[src/rtl/pstprc_pkg.sv]
// Shared types and default sizes for the post-processing sequencer.
package pstprc_pkg;

  localparam int unsigned NUM_CH = 12;
  localparam int unsigned WIN_W  = 15;
  localparam int unsigned DPS_W  = 16;
  localparam int unsigned IQ_W   = 64;
  localparam int unsigned CH_W   = 4;

  typedef enum logic [2:0] {
    ST_IDLE,
    ST_LOAD,
    ST_START,
    ST_WAIT,
    ST_PUSH,
    ST_DONE
  } state_t;

  typedef struct packed {
    logic [WIN_W-1:0] winstart;
    logic [WIN_W-1:0] winln;
    logic [DPS_W-1:0] dps;
  } cfg_entry_t;

endpackage

[src/rtl/pstprc_cfg_table.sv]
// Per-channel configuration register file: one write port, combinational read.
module pstprc_cfg_table
  import pstprc_pkg::*;
(
  input  logic            clk,
  input  logic            rst_n,
  input  logic            wr_en,
  input  logic [CH_W-1:0] wr_addr,
  input  cfg_entry_t      wr_data,
  input  logic [CH_W-1:0] rd_addr,
  output cfg_entry_t      rd_data
);

  cfg_entry_t entries [NUM_CH];

  // Writes to indices beyond the table are dropped
  always_ff @(posedge clk or negedge rst_n) begin
    if (!rst_n) begin
      for (int i = 0; i < int'(NUM_CH); i++) begin
        entries[i] <= '0;
      end
    end else if (wr_en && (wr_addr < CH_W'(NUM_CH))) begin
      entries[wr_addr] <= wr_data;
    end
  end

  always_comb begin
    rd_data = '0;
    if (rd_addr < CH_W'(NUM_CH)) begin
      rd_data = entries[rd_addr];
    end
  end

endmodule

[src/rtl/pstprc_seq_ctrl.sv]
// Walks the channel table per sample trigger, drives Dmod_Seg and pushes
// each IQ result with its channel index into the post-processing FIFO.
module pstprc_seq_ctrl
  import pstprc_pkg::*;
#(
  parameter int unsigned TIMEOUT = 65535
) (
  input  logic             clk,
  input  logic             rst_n,
  input  logic             posedge_sample_trig,
  input  logic [15:0]      cmd_smpl_depth,
  input  logic             pstprc_num_en,
  input  logic [CH_W-1:0]  Pstprc_num,
  input  logic             cfg_wr_en,
  input  logic [CH_W-1:0]  cfg_wr_addr,
  input  logic [WIN_W-1:0] cfg_winstart,
  input  logic [WIN_W-1:0] cfg_winln,
  input  logic [DPS_W-1:0] cfg_dps,
  output logic [WIN_W-1:0] demoWinstart_twelve,
  output logic [WIN_W-1:0] demoWinln_twelve,
  output logic [DPS_W-1:0] Pstprc_DPS_twelve,
  output logic             seg_start,
  input  logic             Pstprc_finish,
  input  logic [IQ_W-1:0]  pstprc_IQ_seq_o,
  output logic             pstprc_fifo_wren,
  output logic [IQ_W-1:0]  pstprc_fifo_din,
  output logic [CH_W-1:0]  pstprc_fifo_ch,
  input  logic             pstprc_fifo_full,
  output logic             busy,
  output logic             frame_done,
  input  logic             err_clr,
  output logic             err_win,
  output logic             err_timeout,
  output logic             trig_overrun
);

  localparam int unsigned TMR_W   = $clog2(TIMEOUT + 1);
  localparam int unsigned DEPTH_W = 16;
  localparam int unsigned CHK_W   = 17;

  state_t            state;
  logic [CH_W-1:0]   num_reg;
  logic [CH_W-1:0]   ch;
  logic [DEPTH_W-1:0] depth_q;
  logic [TMR_W-1:0]  timer;
  logic [IQ_W-1:0]   iq_hold;

  cfg_entry_t        entry;
  cfg_entry_t        wr_entry;
  logic              cfg_we;
  logic              win_bad;
  logic              last_ch;
  logic [CHK_W-1:0]  win_end;
  logic [CH_W-1:0]   num_sat;

  assign cfg_we   = cfg_wr_en && (state == ST_IDLE);
  assign wr_entry = '{winstart: cfg_winstart, winln: cfg_winln, dps: cfg_dps};

  pstprc_cfg_table u_cfg_table (
    .clk     (clk),
    .rst_n   (rst_n),
    .wr_en   (cfg_we),
    .wr_addr (cfg_wr_addr),
    .wr_data (wr_entry),
    .rd_addr (ch),
    .rd_data (entry)
  );

  // Window sum widened so start + length cannot wrap before the depth compare
  always_comb begin
    win_end = CHK_W'(entry.winstart) + CHK_W'(entry.winln);
    win_bad = (entry.winln == '0) || (win_end > CHK_W'(depth_q));
    last_ch = (ch == (num_reg - CH_W'(1)));
    num_sat = (Pstprc_num > CH_W'(NUM_CH)) ? CH_W'(NUM_CH) : Pstprc_num;
  end

  // Outputs are registered alongside the transition into the state they belong to
  always_ff @(posedge clk or negedge rst_n) begin
    if (!rst_n) begin
      state               <= ST_IDLE;
      num_reg             <= '0;
      ch                  <= '0;
      depth_q             <= '0;
      timer               <= '0;
      iq_hold             <= '0;
      demoWinstart_twelve <= '0;
      demoWinln_twelve    <= '0;
      Pstprc_DPS_twelve   <= '0;
      seg_start           <= 1'b0;
      pstprc_fifo_wren    <= 1'b0;
      pstprc_fifo_din     <= '0;
      pstprc_fifo_ch      <= '0;
      busy                <= 1'b0;
      frame_done          <= 1'b0;
      err_win             <= 1'b0;
      err_timeout         <= 1'b0;
      trig_overrun        <= 1'b0;
    end else begin
      seg_start        <= 1'b0;
      pstprc_fifo_wren <= 1'b0;
      frame_done       <= 1'b0;

      // Clear first so a same-cycle set event below takes priority
      if (err_clr) begin
        err_win      <= 1'b0;
        err_timeout  <= 1'b0;
        trig_overrun <= 1'b0;
      end
      if (posedge_sample_trig && (state != ST_IDLE)) begin
        trig_overrun <= 1'b1;
      end

      case (state)
        ST_IDLE: begin
          if (pstprc_num_en) begin
            num_reg <= num_sat;
          end
          if (posedge_sample_trig && (num_reg != '0)) begin
            depth_q <= cmd_smpl_depth;
            ch      <= '0;
            busy    <= 1'b1;
            state   <= ST_LOAD;
          end
        end
        ST_LOAD: begin
          demoWinstart_twelve <= entry.winstart;
          demoWinln_twelve    <= entry.winln;
          Pstprc_DPS_twelve   <= entry.dps;
          if (win_bad) begin
            err_win <= 1'b1;
            if (last_ch) begin
              frame_done <= 1'b1;
              state      <= ST_DONE;
            end else begin
              ch    <= ch + CH_W'(1);
              state <= ST_LOAD;
            end
          end else begin
            seg_start <= 1'b1;
            state     <= ST_START;
          end
        end
        ST_START: begin
          timer <= '0;
          state <= ST_WAIT;
        end
        ST_WAIT: begin
          if (Pstprc_finish) begin
            iq_hold <= pstprc_IQ_seq_o;
            state   <= ST_PUSH;
          end else if (timer == TMR_W'(TIMEOUT - 1)) begin
            err_timeout <= 1'b1;
            frame_done  <= 1'b1;
            state       <= ST_DONE;
          end else begin
            timer <= timer + TMR_W'(1);
          end
        end
        ST_PUSH: begin
          if (!pstprc_fifo_full) begin
            pstprc_fifo_wren <= 1'b1;
            pstprc_fifo_din  <= iq_hold;
            pstprc_fifo_ch   <= ch;
            if (last_ch) begin
              frame_done <= 1'b1;
              state      <= ST_DONE;
            end else begin
              ch    <= ch + CH_W'(1);
              state <= ST_LOAD;
            end
          end
        end
        ST_DONE: begin
          busy  <= 1'b0;
          state <= ST_IDLE;
        end
        default: begin
          state <= ST_IDLE;
        end
      endcase
    end
  end

endmodule

[config.mk]
export PLATFORM = ihp-sg13g2
export DESIGN_NAME = pstprc_seq_ctrl
export DESIGN_NICKNAME = d
export VERILOG_FILES = /design/src/rtl/pstprc_pkg.sv /design/src/rtl/pstprc_cfg_table.sv /design/src/rtl/pstprc_seq_ctrl.sv
export SDC_FILE = /design/constraint.sdc
export NUM_CORES = 1
export LEC_CHECK = 0
export ABC_CLOCK_PERIOD_IN_PS = 2600
export BUFFER_PORTS_ARGS = -buffer_cell sg13g2_buf_2
export CORE_MARGIN = 20
export CORE_UTILIZATION = 40
export DETAILED_ROUTE_END_ITERATION = 8
export PLACE_DENSITY = 0.62
export SLEW_MARGIN = 10
export SYNTH_ARGS = -nofsm -noshare
export SYNTH_HDL_FRONTEND = slang
export SYNTH_SLANG_ARGS = --single-unit
[constraint.sdc]
create_clock -name clk -period 2.6 [get_ports clk]
set_input_delay 0.52 -clock clk [delete_from_list [all_inputs] [get_ports clk]]
set_output_delay 0.52 -clock clk [all_outputs]
set_load 0.02 [all_outputs]
# Word-level counts from Yosys, hierarchy flattened
# Cells that the tools add are included.
totals:
  inputBits: 142
  register_bits: 780
  word_cells: 147
classes:
  n_reduce_logical: 22
  add_sub_neg: 4
  mux: 44
  order_cmp: 7
  n_eq_ne: 13
  bitwise_logic: 3
op_table:
  columns: ["cell", "n"]
  rows:
  - ["$bwmux W552", 1]
  - ["$bmux W46 S4", 1]
  - ["$demux W46 S4", 1]
  - ["$mux W46", 4]
  - ["$mux W16", 2]
  - ["$pmux W16 S2", 1]
  - ["$mux W4", 5]
  - ["$mux W1", 19]
  - ["$mux W3", 6]
  - ["$add A15 B15 Y16", 1]
  - ["$add A16 B1 Y16 const B", 1]
  - ["$eq A16 B16 Y1 const B", 1]
  - ["$gt A16 B16 Y1", 1]
  - ["$logic_not A15 Y1", 1]
  - ["$pmux W3 S5", 1]
  - ["$pmux W4 S3", 1]
  - ["$ge A5 B5 Y1 const B", 2]
  - ["$not A4 Y5", 2]
  - ["$reduce_and A2 Y1", 5]
  - ["$lt A4 B4 Y1 const B", 2]
  - ["$ne A2 B2 Y1 const B", 4]
  - ["$eq A3 B2 Y1 const B", 2]
  - ["$eq A3 B3 Y1 const B", 2]
  - ["$reduce_and A3 Y1", 2]
  - ["other kinds (18)", 25]

# Logic depth before layout (Yosys ltp)
# Gate-level depths: netlist of run 1.
logic_depth:
  word_depth: 10
  depth_mapped: 28
  depth_no_buf: 17

# Cells and area by module
# A second synthesis of run 1 with hierarchy kept.
hier_totals:
  hier_cells: 2539
  area_unflattened_um2: 66827.7
modules_own_cells:
  columns: ["module", "seq_area_each_um2", "n_inst", "cells_per_inst", "area_each_um2"]
  rows:
  - ["pstprc_cfg_table", 27041.8, 1, 1706, 48065.3]
  - ["pstprc_seq_ctrl", 11169.4, 1, 833, 18762.4]

# Worst setup path after synthesis of run 1
# No wires, ideal clock.
synth_path:
  kind: "reg-to-reg"
  from: "register ch[0]"
  to: "register ch[1]"
  setup_time_ps: 127
  path_stages_with_launch: 22
  required_time_ps: 2473
  arrival_ps: 2725
  slack_ps: -252
  period_less_slack_ps: 2852
  path_cell_list: "dfrbpq_1 > buf_16 > buf_16 > buf_8 > buf_8 > buf_2 > mux4_1 > mux2_1 > a22oi_1 > buf_1 > xnor2_1 > a21oi_1 > a221oi_1 > nand4_1 > a22oi_1 > a22oi_1 > nor3_2 > a22oi_1 > buf_4 > or2_1 > buf_8 > o21ai_1"
synth_via:
  elab_chain_cells: 10
  elab_cells_between_ends: 18
  cone_classes: "2 x add/sub; 2 x order compare; 2 x eq/ne; 8 x mux; 1 x bitwise; 3 x reduce/logical"
synth_rtl:
  columns: ["item", "line", "rtl"]
  rows:
  - ["start, declared", "pstprc_seq_ctrl.sv:43", "logic [CH_W-1:0] ch;"]
  - ["start signal, assigned", "pstprc_seq_ctrl.sv:135", "ch <= ch + CH_W'(1);"]
  - ["start signal, assigned", "pstprc_seq_ctrl.sv:168", "ch <= ch + CH_W'(1);"]
  - ["$not A4 Y5 (implied by the code)", "pstprc_cfg_table.sv:30", "rd_data = entries[rd_addr];"]
  - ["$bmux W46 S4", "pstprc_cfg_table.sv:30", null]
  - ["$mux W46 (implied by the code) (2 in a row)", "pstprc_cfg_table.sv:30", null]
  - ["$mux W46", "pstprc_cfg_table.sv:29", "if (rd_addr < CH_W'(NUM_CH)) begin"]
  - ["$add A15 B15 Y16", "pstprc_seq_ctrl.sv:71", "win_end = CHK_W'(entry.winstart) + CHK_W'(entry.winln);"]
  - ["$gt A16 B16 Y1", "pstprc_seq_ctrl.sv:72", "win_bad = (entry.winln == '0) || (win_end > CHK_W'(depth_q));"]
  - ["$logic_or A1 B1 Y1", "pstprc_seq_ctrl.sv:72", null]
  - ["$ne A2 B2 Y1 (no line)", null, null]
  - ["$reduce_and A4 Y1 (no line)", null, null]
# Several ways; a longest one is shown, not always the timed one. The select of a mux whose other input is x is not followed.
# A chain may end at the register's enable or synchronous reset.

# Worst setup path after layout of run 1
layout_path:
  from: "register ch[0]"
  to: "register state[2]"
layout_via:
  elab_chain_cells: 10
  elab_cells_between_ends: 15
  cone_classes: "1 x add/sub; 2 x order compare; 1 x eq/ne; 8 x mux; 1 x bitwise; 2 x reduce/logical"
layout_rtl:
  columns: ["item", "line", "rtl"]
  rows:
  - ["$not A4 Y5 (implied by the code)", "pstprc_cfg_table.sv:30", null]
  - ["$bmux W46 S4", "pstprc_cfg_table.sv:30", null]
  - ["$mux W46 (implied by the code) (2 in a row)", "pstprc_cfg_table.sv:30", null]
  - ["$mux W46", "pstprc_cfg_table.sv:29", null]
  - ["$add A15 B15 Y16", "pstprc_seq_ctrl.sv:71", null]
  - ["$gt A16 B16 Y1", "pstprc_seq_ctrl.sv:72", null]
  - ["$logic_or A1 B1 Y1", "pstprc_seq_ctrl.sv:72", null]
  - ["$mux W3", "pstprc_seq_ctrl.sv:129", "if (win_bad) begin"]
  - ["$pmux W3 S5 (*)", "pstprc_seq_ctrl.sv:113", "case (state)"]
  - ["end signal, assigned", "pstprc_seq_ctrl.sv:80", "state <= ST_IDLE;"]
  - ["end signal, assigned", "pstprc_seq_ctrl.sv:133", "state <= ST_DONE;"]
  - ["end signal, assigned", "pstprc_seq_ctrl.sv:136", "state <= ST_LOAD;"]
  - ["end, declared", "pstprc_seq_ctrl.sv:41", "state_t state;"]
# Every way passes the cells marked *; elsewhere a longest branch is shown, timed or not. The select of a mux whose other input is x is not followed.

==> results of run 1 <==
## synth_stat cells, types with 18 or more instances
| master | n |
|---|---|
| dfrbpq_1 | 780 |
| nor3_1 | 20 |
| nand4_1 | 18 |
| and2_1 | 36 |
| nor2_1 | 53 |
| mux2_1 | 748 |
| a21o_1 | 22 |
| a21oi_1 | 30 |
| a22oi_1 | 54 |
| xnor2_1 | 27 |
| buf_2 | 24 |
| nand3_1 | 35 |
| inv_1 | 38 |
| mux4_1 | 131 |
| buf_1 | 209 |
| nand2_1 | 133 |
| buf_4 | 18 |
| nor2b_1 | 18 |
| o21ai_1 | 116 |
## layout make-up
type                            instances  area [um2]
Multi-Input combinational cell       1538       24960
Clock buffer                          129        5851
Clock inverter                          1       10.89
Sequential cell                       780       38210
Fill cell                            8681       83150
Inverter                               39       214.1
Timing Repair Buffer                 1166       10120
## kinds of logic after synthesis
| group | synth area share (%) |
|---|---|
| simple gates | 5.142 |
| mux | 28.15 |
| compound gates | 3.651 |
| xor+xnor | 0.8144 |
| buf+inv | 4.298 |
| flops | 57.94 |
## placed cells by master (no fill, tap or decap), drive strengths merged, types with 34 or more instances in the layout
cell type	n
nor2	56
mux2	748
nand2	140
dfrbpq	780
inv	40
buf	1295
mux4	131
a22oi	54
a21oi	34
nand3	35
o21ai	116
and2	36
## path summary, 6_finish.rpt
| check | startpoint | to | slack, ns | cells past startpoint |
|---|---|---|---|---|
| max | ch[0] | state[2] | -0.63 | 27 |
| min | Pstprc_DPS_twelve[14] | Pstprc_DPS_twelve[14] | 0.28 | 2 |
| max reg2reg | ch[0] | state[2] | -0.63 | 27 |
| min reg2reg | Pstprc_DPS_twelve[14] | Pstprc_DPS_twelve[14] | 0.28 | 2 |
| max in group asynchronous | rst_n | u_cfg_table.entries[89] | 1.19 | 5 |
| min in group asynchronous | rst_n | u_cfg_table.entries[191] | 0.43 | 1 |
## layer usage
metal   share of wire [%]  up-vias
Metal1                  -    12260
Metal2                 54    11650
Metal3                 45      370
Metal4                1.7        2
Metal5             0.0086        -
## what timing repair did
action | 4_1_cts | 5_1_grt
pin swaps | 39 | 21
resized for setup | 23 | 14
endpoints found under the setup margin | 20 | 10
setup buffers | 26 | 13
## report_power, final
part           switching [mW]  internal (mW)
Sequential               1.79           23.2
Combinational            6.29           8.11
Clock                    3.62           7.19
Total                    11.7           38.5
## per-stage QoR
| step | hold WS, ns | setup TNS (ns) |
|---|---|---|
| 3_5_place_dp | 0.2781 | -8.477 |
| 3_3_place_gp | 0.2734 | -7.681 |
| 2_1_floorplan | 0.2722 | -1.169 |
| 6_report | 0.2822 | -5.605 |
| 4_1_cts | 0.2268 | -4.934 |
| 5_1_grt | 0.1665 | -7.752 |
## worst max-delay path, delay by kind of cell (launching register included)
| family | cells | cell delay, ns |
|---|---|---|
| buf+inv | 11 | 1.07 |
| compound gates | 9 | 0.98 |
| xor+xnor | 1 | 0.12 |
| mux | 1 | 0.16 |
| flops | 1 | 0.24 |
| simple gates | 5 | 0.53 |
==> metrics.cfg, run 1 <==
[yosys]
synth_top_area_share_pct=57.94
synth.area.top_cells=dfrbpq_1 58%, mux2_1 21%, mux4_1 7.6%, buf_1 2.3%, o21ai_1 1.6%
synth_top_area_cell=dfrbpq_1
synth.yosys.seq_area_share_pct=57.94
syn_nets=2770
syn_area_um2=65950
synth-seq-cells=780
avgSynthCellArea_um2=25.09
netlist-cell-type-count=40
synthFlopType=dfrbpq_1
yosys_warnings=1
postSynthCellCount=2628

[routing]
wl_per_cell_um=38.30
wl_metal2_mm=75.21
vias_per_cell=6.648
routed_wl_mm=139.9
vias=24280
route.metal4.wl_mm=2.340
ant_nets=0
drtPass1Iterations=4
remaining_drc_errors=0
wl_metal3_mm=62.36
dr.first_iter.drc_count=1040

[layout]
final_cells=3653
largest_register_ffs=552
regMostFlops=u_cfg_table.entries
finalNetCount=3782
largest_registers=u_cfg_table.entries x552, iq_hold x64, pstprc_fifo_din x64
syn_to_final_growth_pct=20.35
antenna_cells=0
final_area_um2=79370
final_core_utilization_pct=48.84
final_layout_size_suffix_gt1_share_pct=15.90

[critical_path]
path_max_fanout=8
path_class=reg -> reg
worst_ep_arrival_time_ns=3.44
critPathSlowestCell=dfrbpq_2
critPathLaunchType=flip-flop
cp_common_cell=buf_1
cp.required_ns=2.81
end_kind=flip-flop
slowest_delay_ns=0.24

[die]
core_area_um2=162500
taps=0
fp.dieW_um=446.0
pin_count=263
die_area_um2=198900
start_util_pct=40.58
rows=106
fp.dieH_um=446.0

[sta]
period_needed_ns=3.232
clock.fmax_mhz=309.4
fin_ws_ns=-0.6315
setup_viol=10
finalCritPeriodShare_pct=124.3
rsz0062_at_grt=yes
slew_headroom_pct=79.12
drv_slew=0
hold_viol_final=0
drv_fanout=1
tightest_slew_ns=0.5236
fin_skew_ns=0.04391

[status]
status=finished with violations
violations=max-fanout violations, negative setup slack

[power]
p_leak_nw=5827
peakVddDrop_mv=20.44
power_mw=50.23
power.density_nw_per_um2=632.9

[global_route]
grt_pass1_wl_mm=207.4
groute.layer.metal2.usage_pct=21.76
grt_pass1_vias=26500
grt_overflow_total=0
grt_max_degree=17
use_metal3_pct=14.52
gr-usage-all-layers_pct=8.933
antenna_found_initial=0
grt_busiest_layer=Metal2
metal4_usage_pct=0.1152

[cts]
htreeDepth=4
cts_buffers=115
clock_sink_count=780
hold_buffers=0
cts_root_buf=buf_16
clkLatencyLatePin_ns=0.37
cts_tree=done
cts.clk_slew.worst_paths_ns=0.02
ctsLongestPathBuffers=3

[placement]
placed_area_um2=73000
dp_hpwl_mm=107.7
portBuffers=262
pre_cts_slack_ns=-0.7181
dp.cells=3484
routabilityCongestion=0.4667

[min_path]
hp-class=reg -> reg

[run]
drv_cap=0

No activity file was read; power rests on OpenSTA's default activity.
==> run 2, diff against run 1 <==
Settings changed: SETUP_SLACK_MARGIN set to 0.1.
==> metrics.cfg, run 2 (synthesis gave the netlist of run 1 again) <==
[routing]
dr.first_iter.drc_count=1041  ; was 1,040
ant_nets=0  ; unchanged
remaining_drc_errors=0  ; unchanged
vias_per_cell=6.648  ; about the same
drtPass1Iterations=4  ; unchanged
wl_per_cell_um=38.31  ; was 38.30 um
vias=24290  ; was 24,280
routed_wl_mm=139.9  ; about the same

[cts]
cts_root_buf=buf_16  ; unchanged
ctsLongestPathBuffers=3  ; unchanged
cts_buffers=115  ; unchanged
clock_sink_count=780  ; unchanged
clkLatencyLatePin_ns=0.37  ; about the same
cts_tree=done  ; unchanged
htreeDepth=4  ; unchanged
cts.clk_slew.worst_paths_ns=0.02  ; about the same

[critical_path]
critPathLaunchType=flip-flop  ; unchanged
slowest_delay_ns=0.24  ; about the same
cp_common_cell=buf_1  ; unchanged
path_class=reg -> reg  ; unchanged
worst_ep_arrival_time_ns=3.44  ; about the same
cp.required_ns=2.81  ; about the same
end_kind=flip-flop  ; unchanged
path_max_fanout=8  ; unchanged
critPathSlowestCell=dfrbpq_2  ; unchanged

[global_route]
grt_overflow_total=0  ; unchanged
grt_max_degree=17  ; unchanged
antenna_found_initial=0  ; unchanged
gr-usage-all-layers_pct=8.933  ; unchanged
grt_pass1_vias=26500  ; unchanged
grt_pass1_wl_mm=207.4  ; unchanged

[die]
die_area_um2=198900  ; unchanged
rows=106  ; unchanged
core_area_um2=162500  ; unchanged
pin_count=263  ; unchanged
fp.dieH_um=446.0  ; unchanged
taps=0  ; unchanged
fp.dieW_um=446.0  ; unchanged
start_util_pct=40.58  ; unchanged

[placement]
dp_hpwl_mm=107.7  ; unchanged
routabilityCongestion=0.4667  ; unchanged
pre_cts_slack_ns=-0.7181  ; unchanged
placed_area_um2=73000  ; unchanged
portBuffers=262  ; unchanged

[layout]
final_core_utilization_pct=48.84  ; about the same
final_layout_size_suffix_gt1_share_pct=15.93  ; was 15.90%
syn_to_final_growth_pct=20.36  ; was 20.35%
register_area_um2=38210  ; unchanged
largest_registers=u_cfg_table.entries x552, iq_hold x64, pstprc_fifo_din x64  ; unchanged
final_area_um2=79370  ; about the same
antenna_cells=0  ; unchanged
fillers=8680  ; was 8,681
finalNetCount=3782  ; unchanged
mostFrequentLayoutCells=778 x dfrbpq_1, 751 x buf_1, 748 x mux2_1  ; was 778 x dfrbpq_1, 752 x buf_1, 748 x mux2_1
largest_register_ffs=552  ; unchanged
multiInputGateArea_um2=24960  ; unchanged
layout_commonest_cell=dfrbpq_1  ; unchanged
regMostFlops=u_cfg_table.entries  ; unchanged

[sta]
finalCritPeriodShare_pct=124.3  ; unchanged
fin_ws_ns=-0.6315  ; unchanged
period_needed_ns=3.232  ; unchanged
tightest_slew_ns=0.5236  ; unchanged
drv_slew=0  ; unchanged
slew_headroom_pct=79.12  ; unchanged
hold_viol_final=0  ; unchanged
fin_skew_ns=0.04391  ; about the same
drv_fanout=1  ; unchanged
rsz0062_at_grt=yes  ; unchanged
setup_viol=10  ; unchanged
clock.fmax_mhz=309.4  ; unchanged

[power]
power.density_nw_per_um2=632.9  ; about the same
peakVddDrop_mv=20.44  ; unchanged
p_leak_nw=5827  ; about the same

[min_path]
hp-class=reg -> reg  ; unchanged

[status]
status=finished with violations  ; unchanged
violations=max-fanout violations, negative setup slack  ; unchanged

[run]
drv_cap=0  ; unchanged

## run 2: final timing paths
kind,startpoint,endpoint,slack [ns],cells after the start
max,ch[0],state[2],-0.63,27
min,Pstprc_DPS_twelve[14],Pstprc_DPS_twelve[14],0.28,2
max reg2reg,ch[0],state[2],-0.63,27
min reg2reg,Pstprc_DPS_twelve[14],Pstprc_DPS_twelve[14],0.28,2
max in group asynchronous,rst_n,u_cfg_table.entries[89],1.19,5
min in group asynchronous,rst_n,u_cfg_table.entries[191],0.43,1
## run 2: metrics by stage
step	hold slack (ns)	TNS, ns	power (mW)	std cells
CTS	0.2268	-4.934	50.26	3640
detailed placement	0.2781	-8.477	39.15	3484
floorplan	0.2722	-1.169	33.93	2628
global route	0.1665	-7.752	52.26	3653
global placement	0.2734	-7.681	38.71	3484
finish	0.2822	-5.605	50.23	3653
## run 2: repair_timing
action / 4_1_cts / 5_1_grt
setup buffers: 26 / 13
hold buffers: 0 / 0
setup endpoints to repair: 21 / 11
resized for setup: 24 / 14
pin swaps: 39 / 21
## run 2: worst max-delay path: cells and delay by family, from the launching register on
kind / cells / cell delay [ns]
compound gates: 9 / 0.98
xor+xnor: 1 / 0.12
buf+inv: 11 / 1.07
flops: 1 / 0.24
mux: 1 / 0.16
simple gates: 5 / 0.53
## run 2: final cells by class
class / instances / share of cell area (%)
Clock inverter: 1 / 0.01372
Timing Repair Buffer: 1166 / 12.75
Sequential cell: 780 / 48.15
Multi-Input combinational cell: 1538 / 31.44
Clock buffer: 129 / 7.372
Inverter: 39 / 0.2697
## run 2: per-layer routing
layer	vias to the layer above	GRT usage [%]	share of wire (%)	wire length, um
Metal3	370	14.52	45	62360
Metal2	11650	21.76	54	75220
Metal4	2	0.1152	1.7	2340
Metal5	-	0	0.0086	12
Metal1	12260	-	-	-
## run 2: power by group
part           internal [mW]  total [mW]  switching, mW
Sequential              23.2        25.0           1.79
Clock                   7.19        10.8           3.62
Combinational           8.11        14.4           6.29
==> run 3, diff against run 2 <==
Settings changed: ABC_CLOCK_PERIOD_IN_PS 2600 to 2900, SYNTH_HIERARCHICAL set to 1.
Clock period 2.6 ns to 2.9 ns, I/O delays scaled along.
==> metrics.cfg, run 3 <==
[sta]
drv_fanout=1  ; unchanged
drv_slew=0  ; unchanged
setup_viol=10  ; unchanged
hold_slack_ns=0.2966  ; was 0.2822 ns
clock.fmax_mhz=322.1  ; was 309.4 MHz
fin_ws_ns=-0.2045  ; was -0.6315 ns
period_needed_ns=3.104  ; was 3.232 ns
fin_skew_ns=0.01160  ; was 0.04391 ns
rsz0062_at_grt=yes  ; unchanged
finalCritPeriodShare_pct=107.1  ; was 124.3%
hold_viol_final=0  ; unchanged
tightest_slew_ns=0.5542  ; was 0.5236 ns
slew_headroom_pct=77.90  ; was 79.12%

[critical_path]
cp.required_ns=3.13  ; was 2.81 ns
critPathLaunch=ch[2]  ; was ch[0]
worst_ep_arrival_time_ns=3.34  ; was 3.44 ns
reg2regPathDepth=25  ; was 27
path_max_fanout=6  ; was 8
reg2reg_slack_ns=-0.20  ; was -0.63 ns
path_class=reg -> reg  ; unchanged
end_kind=flip-flop  ; unchanged
critPathLaunchType=flip-flop  ; unchanged
worstReg2RegEnd=err_win  ; was state[2]
r2r_start=ch[2]  ; was ch[0]

[routing]
remaining_drc_errors=0  ; unchanged
dr.first_iter.drc_count=940  ; was 1,041
vias_per_cell=6.785  ; was 6.648
vias=22370  ; was 24,290
wl_per_cell_um=41.98  ; was 38.31 um
wl_metal2_mm=67.58  ; was 75.22 mm
route.metal4.wl_mm=1.238  ; was 2.340 mm
wl_metal3_mm=69.53  ; was 62.36 mm
drtPass1Iterations=5  ; was 4
top_layer=Metal5  ; unchanged
routed_wl_mm=138.4  ; was 139.9 mm
ant_nets=0  ; unchanged

[cts]
cts_tree=done  ; unchanged
ctsLongestPathBuffers=3  ; unchanged
clkLatencyLatePin_ns=0.36  ; was 0.37 ns
cts_root_buf=buf_16  ; unchanged
cts_buffers=115  ; unchanged
clock_sink_count=780  ; unchanged
htreeDepth=4  ; unchanged
cts.clk_slew.worst_paths_ns=0.03  ; was 0.02 ns
hold_buffers=0  ; unchanged

[yosys]
synth.area.top_cells=dfrbpq_1 57%, mux2_1 23%, mux4_1 5.2%, buf_8 2.3%, buf_16 2.3%  ; was dfrbpq_1 58%, mux2_1 21%, mux4_1 7.6%, buf_1 2.3%, o21ai_1 1.6%
postSynthCellCount=2539  ; was 2,628
netlist-cell-type-count=40  ; unchanged
syn_area_um2=66830  ; was 65,950 um2
avgSynthCellArea_um2=26.32  ; was 25.09 um2
synthMostInstantiatedCell=mux2_1  ; was dfrbpq_1
yosys_warnings=4  ; was 1
synth.yosys.seq_area_share_pct=57.18  ; was 57.94%
synth_top_area_cell=dfrbpq_1  ; unchanged
synth_top_area_share_pct=57.18  ; was 57.94%
synthTopCellsByCount=833 x mux2_1, 780 x dfrbpq_1, 191 x nor2_1  ; was 780 x dfrbpq_1, 748 x mux2_1, 209 x buf_1
syn_nets=2681  ; was 2,770
synth-seq-cells=780  ; unchanged
synthFlopType=dfrbpq_1  ; unchanged

[global_route]
grt_pass1_wl_mm=203.7  ; was 207.4 mm
antenna_found_initial=1  ; was 0
gr-usage-all-layers_pct=8.739  ; was 8.933%
grt_max_degree=17  ; unchanged
grt_pass1_vias=24960  ; was 26,500
grt_overflow_total=0  ; unchanged

[die]
die_area_um2=201400  ; was 198,900 um2
taps=0  ; unchanged
core_area_um2=165200  ; was 162,500 um2
fp.dieW_um=448.7  ; was 446.0 um
fp.dieH_um=448.7  ; was 446.0 um
rows=107  ; was 106
pin_count=263  ; unchanged
start_util_pct=40.45  ; was 40.58%

[placement]
routabilityCongestion=0.5640  ; was 0.4667
dp_hpwl_mm=105.8  ; was 107.7 mm
placed_area_um2=70070  ; was 73,000 um2
portBuffers=262  ; unchanged
pre_cts_slack_ns=-0.2371  ; was -0.7181 ns

[status]
violations=max-fanout violations, negative setup slack  ; unchanged
status=finished with violations  ; unchanged

[layout]
layout_commonest_cell=mux2_1  ; was dfrbpq_1
regMostFlops=u_cfg_table/entries  ; was u_cfg_table.entries
final_layout_size_suffix_gt1_share_pct=17.75  ; was 15.93%
antenna_cells=0  ; unchanged
syn_to_final_growth_pct=14.19  ; was 20.36%
largest_register_ffs=552  ; unchanged
finalNetCount=3425  ; was 3,782
largest_registers=u_cfg_table/entries x552, iq_hold x64, pstprc_fifo_din x64  ; was u_cfg_table.entries x552, iq_hold x64, pstprc_fifo_din x64
final_area_um2=76310  ; was 79,370 um2
mostFrequentLayoutCells=833 x mux2_1, 778 x dfrbpq_1, 451 x buf_1  ; was 778 x dfrbpq_1, 751 x buf_1, 748 x mux2_1

[power]
p_leak_nw=6160  ; was 5827 nW
power.density_nw_per_um2=570.8  ; was 632.9 nW/um2
peakVddDrop_mv=11.99  ; was 20.44 mV

[min_path]
min_from=pstprc_fifo_ch[3]  ; was Pstprc_DPS_twelve[14]
whs_path_depth=2  ; unchanged
hp-class=reg -> reg  ; unchanged
hold_end=pstprc_fifo_ch[3]  ; was Pstprc_DPS_twelve[14]

[run]
drv_cap=0  ; unchanged

==> run 3: metal layers <==
metal   vias to the layer above  GRT usage (%)
Metal1                    11340              -
Metal2                    10810          19.24
Metal3                      213          15.94
Metal4                        4        0.02266
Metal5                        -              0
==> run 3: how the worst max path moves through the flow <==
stage                   end  slack (ns)  cells past startpoint
CTS                   ch[3]       -0.13                     23
detailed placement    ch[3]       -0.24                     21
finish              err_win       -0.20                     25
global route          ch[3]       -0.42                     22
floorplan             ch[0]       -0.03                     23
global placement      ch[3]       -0.21                     21
==> run 3: timing repair <==
action                     in CTS  in global routing
gates cloned                    0                  0
setup endpoints to repair      10                 10
pin swaps                      12                 19
setup buffers                  14                 11
resized for setup              32                  6
==> run 3: through the flow <==
stage | utilization, % | cells | total power, mW | setup TNS (ns)
after floorplan | - | 2539 | 30.16 | -0.03384
after CTS | 46.12 | 3285 | 43.54 | -1.006
after global routing | 46.19 | 3296 | 45.23 | -3.845
after global placement | 42.41 | 3141 | 33.27 | -1.489
after detailed placement | 42.41 | 3141 | 33.58 | -1.973
final | 46.19 | 3296 | 43.55 | -1.730
==> run 3: worst max-delay path, stage by stage, from the launching register on <==
cell	delay, ns
dfrbpq_2	0.24
buf_8	0.11
buf_8	0.08
mux2_1	0.16
nor2_2	0.06
nor4_2	0.05
a21o_2	0.20
buf_1	0.09
nand3_1	0.04
nand3b_1	0.11
o21ai_1	0.15
nand3_1	0.17
buf_1	0.11
buf_1	0.07
a21oi_2	0.08
buf_1	0.10
a21o_1	0.08
nand4_1	0.13
nand2_1	0.08
nand4_1	0.14
a221oi_1	0.17
or2_1	0.12
buf_1	0.07
a21o_2	0.18
buf_1	0.10
a21o_1	0.10
==> run 3: final cells by class <==
type / instances / area (um2)
Inverter: 29 / 157.9
Sequential cell: 780 / 38210
Multi-Input combinational cell: 1508 / 24430
Clock inverter: 1 / 10.89
Clock buffer: 129 / 5851
Fill cell: 8951 / 88910
Timing Repair Buffer: 849 / 7646
==> run 3: power breakdown <==
group	switching (mW)	total, mW	internal [mW]
registers	1.65	22.4	20.8
logic	4.98	11.4	6.44
clock network	3.28	9.73	6.45
total	9.90	43.6	33.6
==> run 3: cell families (layout without fill, tap and decap cells) <==
group           count (synthesis)  after routing  share of synthesized area (%)
compound gates                137            137                          2.256
xor+xnor                       41             41                         0.8905
buf+inv                       251           1008                          6.443
flops                         780            780                          57.18
mux                           933            933                          28.10
simple gates                  397            397                          5.131
